File: src/rtl/eth_rx_pkg.sv
// Shared definitions for the Ethernet receive path: deframer state encoding,
// preamble/SFD nibble values and default frame-length limits.
package eth_rx_pkg;

    typedef enum logic [1:0] {
        IDLE = 2'd0,
        PRE  = 2'd1,
        DATA = 2'd2,
        DROP = 2'd3
    } rx_state_e;

    localparam logic [3:0] PRE_NIB    = 4'h5;
    localparam logic [3:0] SFD_HI_NIB = 4'hD;

    localparam int DEF_MIN_LEN     = 64;
    localparam int DEF_MAX_LEN     = 1518;
    localparam int DEF_MAX_PRE_NIB = 15;

endpackage

File: src/rtl/mii_rx_deframer.sv
// MII receive deframer: strips preamble/SFD, packs nibbles into bytes (low nibble
// first) and emits a byte stream with sof/eof markers, length/error flags and counters.
module mii_rx_deframer
    import eth_rx_pkg::*;
#(
    parameter int MIN_LEN     = DEF_MIN_LEN,
    parameter int MAX_LEN     = DEF_MAX_LEN,
    parameter int MAX_PRE_NIB = DEF_MAX_PRE_NIB
) (
    input  logic        clock,
    input  logic        reset,
    input  logic        io_mii_ce,
    input  logic        io_mii_en,
    input  logic [3:0]  io_mii_data,
    output logic        io_out_valid,
    output logic [7:0]  io_out_data,
    output logic        io_out_sof,
    output logic        io_out_eof,
    output logic        io_out_err,
    output logic [15:0] io_frame_len,
    input  logic        io_cnt_clr,
    output logic [31:0] io_good_count,
    output logic [31:0] io_err_count
);

    localparam int              PRE_W     = $clog2(MAX_PRE_NIB + 2);
    localparam logic [PRE_W-1:0] MAX_PRE_L = PRE_W'(MAX_PRE_NIB);
    localparam logic [15:0]     MIN_LEN_L = 16'(MIN_LEN);
    localparam logic [15:0]     MAX_LEN_L = 16'(MAX_LEN);

    rx_state_e        state_q, state_d;
    logic [PRE_W-1:0] pre_cnt_q, pre_cnt_d;
    logic             phase_q, phase_d;        // 1: low nibble held, waiting for high
    logic [3:0]       lo_nib_q, lo_nib_d;
    logic             pend_q, pend_d;          // one-byte holdback so eof marks the true last byte
    logic [7:0]       pend_data_q, pend_data_d;
    logic             first_q, first_d;
    logic [15:0]      len_q, len_d;

    logic             out_valid_q, out_valid_d;
    logic [7:0]       out_data_q, out_data_d;
    logic             out_sof_q, out_sof_d;
    logic             out_eof_q, out_eof_d;
    logic             out_err_q, out_err_d;
    logic [15:0]      frame_len_q, frame_len_d;
    logic [31:0]      good_cnt_q, good_cnt_d;
    logic [31:0]      err_cnt_q, err_cnt_d;

    logic             good_inc;
    logic             err_inc;
    logic             frame_bad;

    always_ff @(posedge clock) begin
        if (!reset) begin
            state_q     <= DROP;
            pre_cnt_q   <= '0;
            phase_q     <= 1'b0;
            lo_nib_q    <= '0;
            pend_q      <= 1'b0;
            pend_data_q <= '0;
            first_q     <= 1'b0;
            len_q       <= '0;
            out_valid_q <= 1'b0;
            out_data_q  <= '0;
            out_sof_q   <= 1'b0;
            out_eof_q   <= 1'b0;
            out_err_q   <= 1'b0;
            frame_len_q <= '0;
            good_cnt_q  <= '0;
            err_cnt_q   <= '0;
        end else begin
            state_q     <= state_d;
            pre_cnt_q   <= pre_cnt_d;
            phase_q     <= phase_d;
            lo_nib_q    <= lo_nib_d;
            pend_q      <= pend_d;
            pend_data_q <= pend_data_d;
            first_q     <= first_d;
            len_q       <= len_d;
            out_valid_q <= out_valid_d;
            out_data_q  <= out_data_d;
            out_sof_q   <= out_sof_d;
            out_eof_q   <= out_eof_d;
            out_err_q   <= out_err_d;
            frame_len_q <= frame_len_d;
            good_cnt_q  <= good_cnt_d;
            err_cnt_q   <= err_cnt_d;
        end
    end

    always_comb begin
        state_d     = state_q;
        pre_cnt_d   = pre_cnt_q;
        phase_d     = phase_q;
        lo_nib_d    = lo_nib_q;
        pend_d      = pend_q;
        pend_data_d = pend_data_q;
        first_d     = first_q;
        len_d       = len_q;
        // Pulse outputs drop on every cycle unless an emit below re-asserts them.
        out_valid_d = 1'b0;
        out_data_d  = out_data_q;
        out_sof_d   = 1'b0;
        out_eof_d   = 1'b0;
        out_err_d   = 1'b0;
        frame_len_d = '0;
        good_inc    = 1'b0;
        err_inc     = 1'b0;
        frame_bad   = phase_q | (len_q < MIN_LEN_L) | (len_q > MAX_LEN_L);

        if (io_mii_ce) begin
            unique case (state_q)
                IDLE: begin
                    if (io_mii_en) begin
                        if (io_mii_data == PRE_NIB) begin
                            state_d   = PRE;
                            pre_cnt_d = PRE_W'(1);
                        end else begin
                            state_d = DROP;
                        end
                    end
                end

                PRE: begin
                    if (!io_mii_en) begin
                        state_d = IDLE;
                    end else if (io_mii_data == PRE_NIB) begin
                        if (pre_cnt_q >= MAX_PRE_L) begin
                            state_d = DROP;
                        end else begin
                            pre_cnt_d = pre_cnt_q + PRE_W'(1);
                        end
                    end else if (io_mii_data == SFD_HI_NIB && pre_cnt_q != '0) begin
                        state_d = DATA;
                        phase_d = 1'b0;
                        len_d   = '0;
                        first_d = 1'b1;
                        pend_d  = 1'b0;
                    end else begin
                        state_d = DROP;
                    end
                end

                DATA: begin
                    if (io_mii_en) begin
                        if (!phase_q) begin
                            lo_nib_d = io_mii_data;
                            phase_d  = 1'b1;
                        end else begin
                            phase_d = 1'b0;
                            if (pend_q) begin
                                out_valid_d = 1'b1;
                                out_data_d  = pend_data_q;
                                out_sof_d   = first_q;
                                first_d     = 1'b0;
                            end
                            pend_d      = 1'b1;
                            pend_data_d = {io_mii_data, lo_nib_q};
                            if (len_q != 16'hFFFF) begin
                                len_d = len_q + 16'd1;
                            end
                        end
                    end else begin
                        state_d = IDLE;
                        phase_d = 1'b0;
                        pend_d  = 1'b0;
                        if (pend_q) begin
                            out_valid_d = 1'b1;
                            out_data_d  = pend_data_q;
                            out_sof_d   = first_q;
                            out_eof_d   = 1'b1;
                            out_err_d   = frame_bad;
                            frame_len_d = len_q;
                            good_inc    = !frame_bad;
                            err_inc     = frame_bad;
                        end else begin
                            // SFD seen but no complete byte: count as error, emit nothing.
                            err_inc = 1'b1;
                        end
                    end
                end

                DROP: begin
                    if (!io_mii_en) begin
                        state_d = IDLE;
                    end
                end

                default: state_d = DROP;
            endcase
        end

        if (io_cnt_clr) begin
            good_cnt_d = '0;
            err_cnt_d  = '0;
        end else begin
            good_cnt_d = good_cnt_q + {31'd0, good_inc};
            err_cnt_d  = err_cnt_q + {31'd0, err_inc};
        end
    end

    assign io_out_valid  = out_valid_q;
    assign io_out_data   = out_data_q;
    assign io_out_sof    = out_sof_q;
    assign io_out_eof    = out_eof_q;
    assign io_out_err    = out_err_q;
    assign io_frame_len  = frame_len_q;
    assign io_good_count = good_cnt_q;
    assign io_err_count  = err_cnt_q;

endmodule

File: config.mk
export PLATFORM = asap7
export DESIGN_NAME = mii_rx_deframer
export DESIGN_NICKNAME = d
export VERILOG_FILES = /design/src/rtl/eth_rx_pkg.sv /design/src/rtl/mii_rx_deframer.sv
export SDC_FILE = /design/constraint.sdc
export NUM_CORES = 1
export LEC_CHECK = 0
export ABC_AREA = 1
export BUFFER_PORTS_ARGS = -buffer_cell BUFx2_ASAP7_75t_R
export CAP_MARGIN = 15
export CORE_MARGIN = 2
export CORE_UTILIZATION = 50
export CORNER = WC
export CTS_CLUSTER_DIAMETER = 15
export DETAILED_ROUTE_END_ITERATION = 7
export PLACE_DENSITY = 0.75
export SETUP_SLACK_MARGIN = 15.0
export SLEW_MARGIN = 10
export SYNTH_ARGS = -nofsm -noshare
export SYNTH_HDL_FRONTEND = slang
export SYNTH_SLANG_ARGS = --single-unit
File: constraint.sdc
# times in ps, capacitances in fF
create_clock -name clock -period 510 [get_ports clock]
set_clock_uncertainty 15 [all_clocks]
set_input_delay 51 -clock clock [delete_from_list [all_inputs] [get_ports clock]]
set_output_delay 51 -clock clock [all_outputs]
set_load 1 [all_outputs]
==> out/metrics.cfg <==
[floorplan]
dieArea_um2 = 339
start_util_pct = 51.7
fp.dieH_um = 18.4
io_pins = 101
die_w_um = 18.4
floorplan.rows = 52
core_area_um2 = 201

[placed_design]
place_congestion = 0.547
place_area_um2 = 115
buffer_ports.inserted = 100
post-place-cells = 1053
place.detailed.hpwl_um = 1510

[worst_hold_path]
min-delay-path-class = input pin to flip-flop

[routing]
drc = 0
viasPerCell = 6.53
detailedRoute.firstPassIterationCount = 4
drt.antenna.violating_nets = 0
vias = 7327
m2Wirelength_um = 802
detail_route.wirelength_um = 2020
drt_iter0_markers = 163
m4RoutedLength_um = 184
route.m3.wl_um = 984
post_drt_wl_per_cell_um = 1.80

[power]
pwr-share-seq_pct = 44.2
leakage_nw = 1760
power.ir.vdd_worst_uv = 2420
p_int_mw = 0.414
powerDensity_mw_per_mm2 = 4320
pwr-share-clk_pct = 51.5
combinational_power_share_pct = 4.3
p_sw_share_pct = 23.3
switchingPower_mw = 0.127

[final_layout]
stdcell_area_um2 = 126
final_nets = 1014
layout_common_cells = BUFx2_ASAP7_75t_R, INVx1_ASAP7_75t_R, DFFHQNx1_ASAP7_75t_R
layout-drive-gt1-share_pct = 40.4
antenna_cells_inserted = 0
synthToLayoutAreaGrowth_pct = 20.9
fillers = 1066
fin_cells = 1122
mostFrequentLayoutCell = BUFx2_ASAP7_75t_R
utilization_pct = 62.5

[outcome]
violated_checks = negative setup slack
run_status = finished, violations left

[clock_tree]
tritoncts_num_sinks = 130
maximum_level_of_the_cts_h_tree = 4
clock_path_buffers = 2
clock_buffer_count_from_cts = 17
tritoncts = done
clk_pin_slew_ps = 25
clock-root-buffer = BUFx4_ASAP7_75t_R
worst_skew_pair.late_latency_ps = 126

[sta]
hold_viol = 0
slew-limit-headroom_pct = 27.5
unrepaired_setup_endpoints_after_global_routing = true
setup_total_negative_slack_ps = -2.25
post-route-worst-setup-slack_ps = -1.35
finalMaxSlewViolations = 0
crit_share_post_route_pct = 100
tightest_slew_ps = 232
max_clk_rate_ghz = 1.96
setup_viol_count_final = 3
layout_min_cycle_time_ps = 511

[synth]
post_synth_fa_ha_maj_area_fraction_pct = 0
synth.top_cell.area_share_pct = 36.5
synthesis.instances = 842
ys_seq_area_share_pct = 36.5
post_synth.cell_area_avg_um2 = 0.123
yosys_register_bits = 130
synth-compound-area-share_pct = 15.9
synth_flop_cell = DFFHQNx1_ASAP7_75t_R
synth-warning-count = 1
async_set_or_reset_register_ratio_after_synthesis_pct = 0
yosysUniqueCellTypes = 33
synth_fp_nets = 851
synth.area.top_cells = DFFHQNx1_ASAP7_75t_R, INVx1_ASAP7_75t_R, AND3x1_ASAP7_75t_R
synthXorXnorAreaFrac_pct = 2.47
synth_comb_area_leader = simple AND/OR/NAND/NOR gates
largest_area_contributor_in_the_netlist = DFFHQNx1_ASAP7_75t_R
netlist_area_um2 = 104
yosys.area_share.simple_pct = 35.0

[worst_setup_path]
r2r_start = len_q[10]
rr_endpoint = io_err_count[27]
critPathKind = flip-flop to flip-flop
cp.required_ps = 589
timing.critical_path.fanout_max = 4
ff2ff_path_depth = 12
critPathLaunch = len_q[10]
critical_path.endpoint = io_err_count[27]
end_kind = flip-flop
worst_ep_arrival_time_ps = 590
worstSetupStartpointType = flip-flop
ff2ff_setup_slack_ps = -1

[grt]
grt_start_max_net_pins = 39
groute.usage.overall_pct = 7.15
grt-ovfl-total = 0
grt_pass1_wl_um = 3220
first_global_vias = 6703

[job]
cap_viol_max_count = 0

[kinds of logic (layout without fill, tap and decap cells)]
group,after synthesis,count (layout)
buf+inv,205,381
flops,130,130
simple gates,335,335
xor+xnor,16,16
compound gates,156,156
[worst min-delay path by stage]
stage	start	cells past startpoint	to	slack, ps
after global placement	io_err_count[5]	1	io_err_count[5]	70
after floorplan	io_mii_data[0]	1	lo_nib_q[0]	53
after CTS	io_mii_data[2]	4	lo_nib_q[2]	2
after global routing	io_mii_data[1]	4	lo_nib_q[1]	0.7
final	io_mii_data[1]	4	lo_nib_q[1]	9
after detailed placement	io_err_count[5]	1	io_err_count[5]	71
[state kept, by name, summed over array words and instances, names as in the netlist]
signal and flops:
io_out_valid 1, io_out_eof 1, io_out_sof 1, phase_q 1
lo_nib_q 4, io_out_err 1, state_q 2, len_q 16
io_good_count 32, io_frame_len 16, first_q 1, io_err_count 32
io_out_data 8, pend_data_q 8, pre_cnt_q 5, pend_q 1
[metrics by stage]
step                      setup WS (ps)  hold WS (ps)  power, mW
final                             -1.35          9.21      0.543
after detailed placement          -3.58          71.1      0.269
after CTS                          1.93          1.63      0.544
after floorplan                    4.59          53.1      0.265
after global placement             2.21          70.5      0.269
after global routing              -21.9         0.744      0.555
[synthesized netlist by cell type, drive strengths merged, types with 10 or more instances]
cell	count
BUF	38
AND3	84
NAND3	26
NOR2	78
DFFHQN	130
AOI21	36
XOR2	16
OA211	19
AO21	39
AND2	45
AND4	13
OAI21	22
OA21	39
NAND2	60
NOR3	10
INV	167
[critical path, cell delays in order (launching register included)]
cell	delay, ps
DFFHQNx1_ASAP7_75t_R	98
INVx1_ASAP7_75t_R	30
NAND2x1_ASAP7_75t_R	28
NOR2x1_ASAP7_75t_R	26
NAND2x2_ASAP7_75t_R	29
NAND3x2_ASAP7_75t_R	31
NAND2x2_ASAP7_75t_R	38
NOR3x2_ASAP7_75t_R	42
NAND3x2_ASAP7_75t_R	41
NOR2x2_ASAP7_75t_R	35
NAND2x2_ASAP7_75t_R	26
OAI21x1_ASAP7_75t_R	19
AOI21x1_ASAP7_75t_R	18
[cell type report]
type / instances / area [um2] / area share, %
clock buffers: 20 / 4.68 / 3.73
clock inverters: 12 / 1.91 / 1.52
inverters: 167 / 7.61 / 6.06
multi-input cells: 507 / 56.6 / 45.1
flip-flops and latches: 130 / 37.9 / 30.2
well taps: 104 / 3.03 / 2.42
repair buffers: 182 / 13.8 / 11.0
[layer usage]
layer	up-vias	share of wire, %	GRT usage (%)
M1	3001	-	-
M2	3881	40	15.8
M3	382	49	14.4
M4	63	9.1	2.63
M5	0	2.5	1.95
M6	0	0	0
M7	-	0	0
[power by group through the flow]
stage / logic (mW) / clock network (mW) / registers [mW]
after floorplan: 0.0168 / 0 / 0.249
after global placement: 0.0211 / 0 / 0.248
after detailed placement: 0.0211 / 0 / 0.248
after CTS: 0.0224 / 0.282 / 0.240
after global routing: 0.0244 / 0.290 / 0.240
final: 0.0233 / 0.279 / 0.240
[what timing repair did]
action                                  CTS  global route
pin swaps                                 8            15
hold buffers                             11             2
endpoints found under the hold margin    13             2
setup buffers                            15             8
gates cloned                              0             1
gates resized for setup                   6            26
endpoints found under the setup margin   33            67
Power figures use the tool's default switching activity.
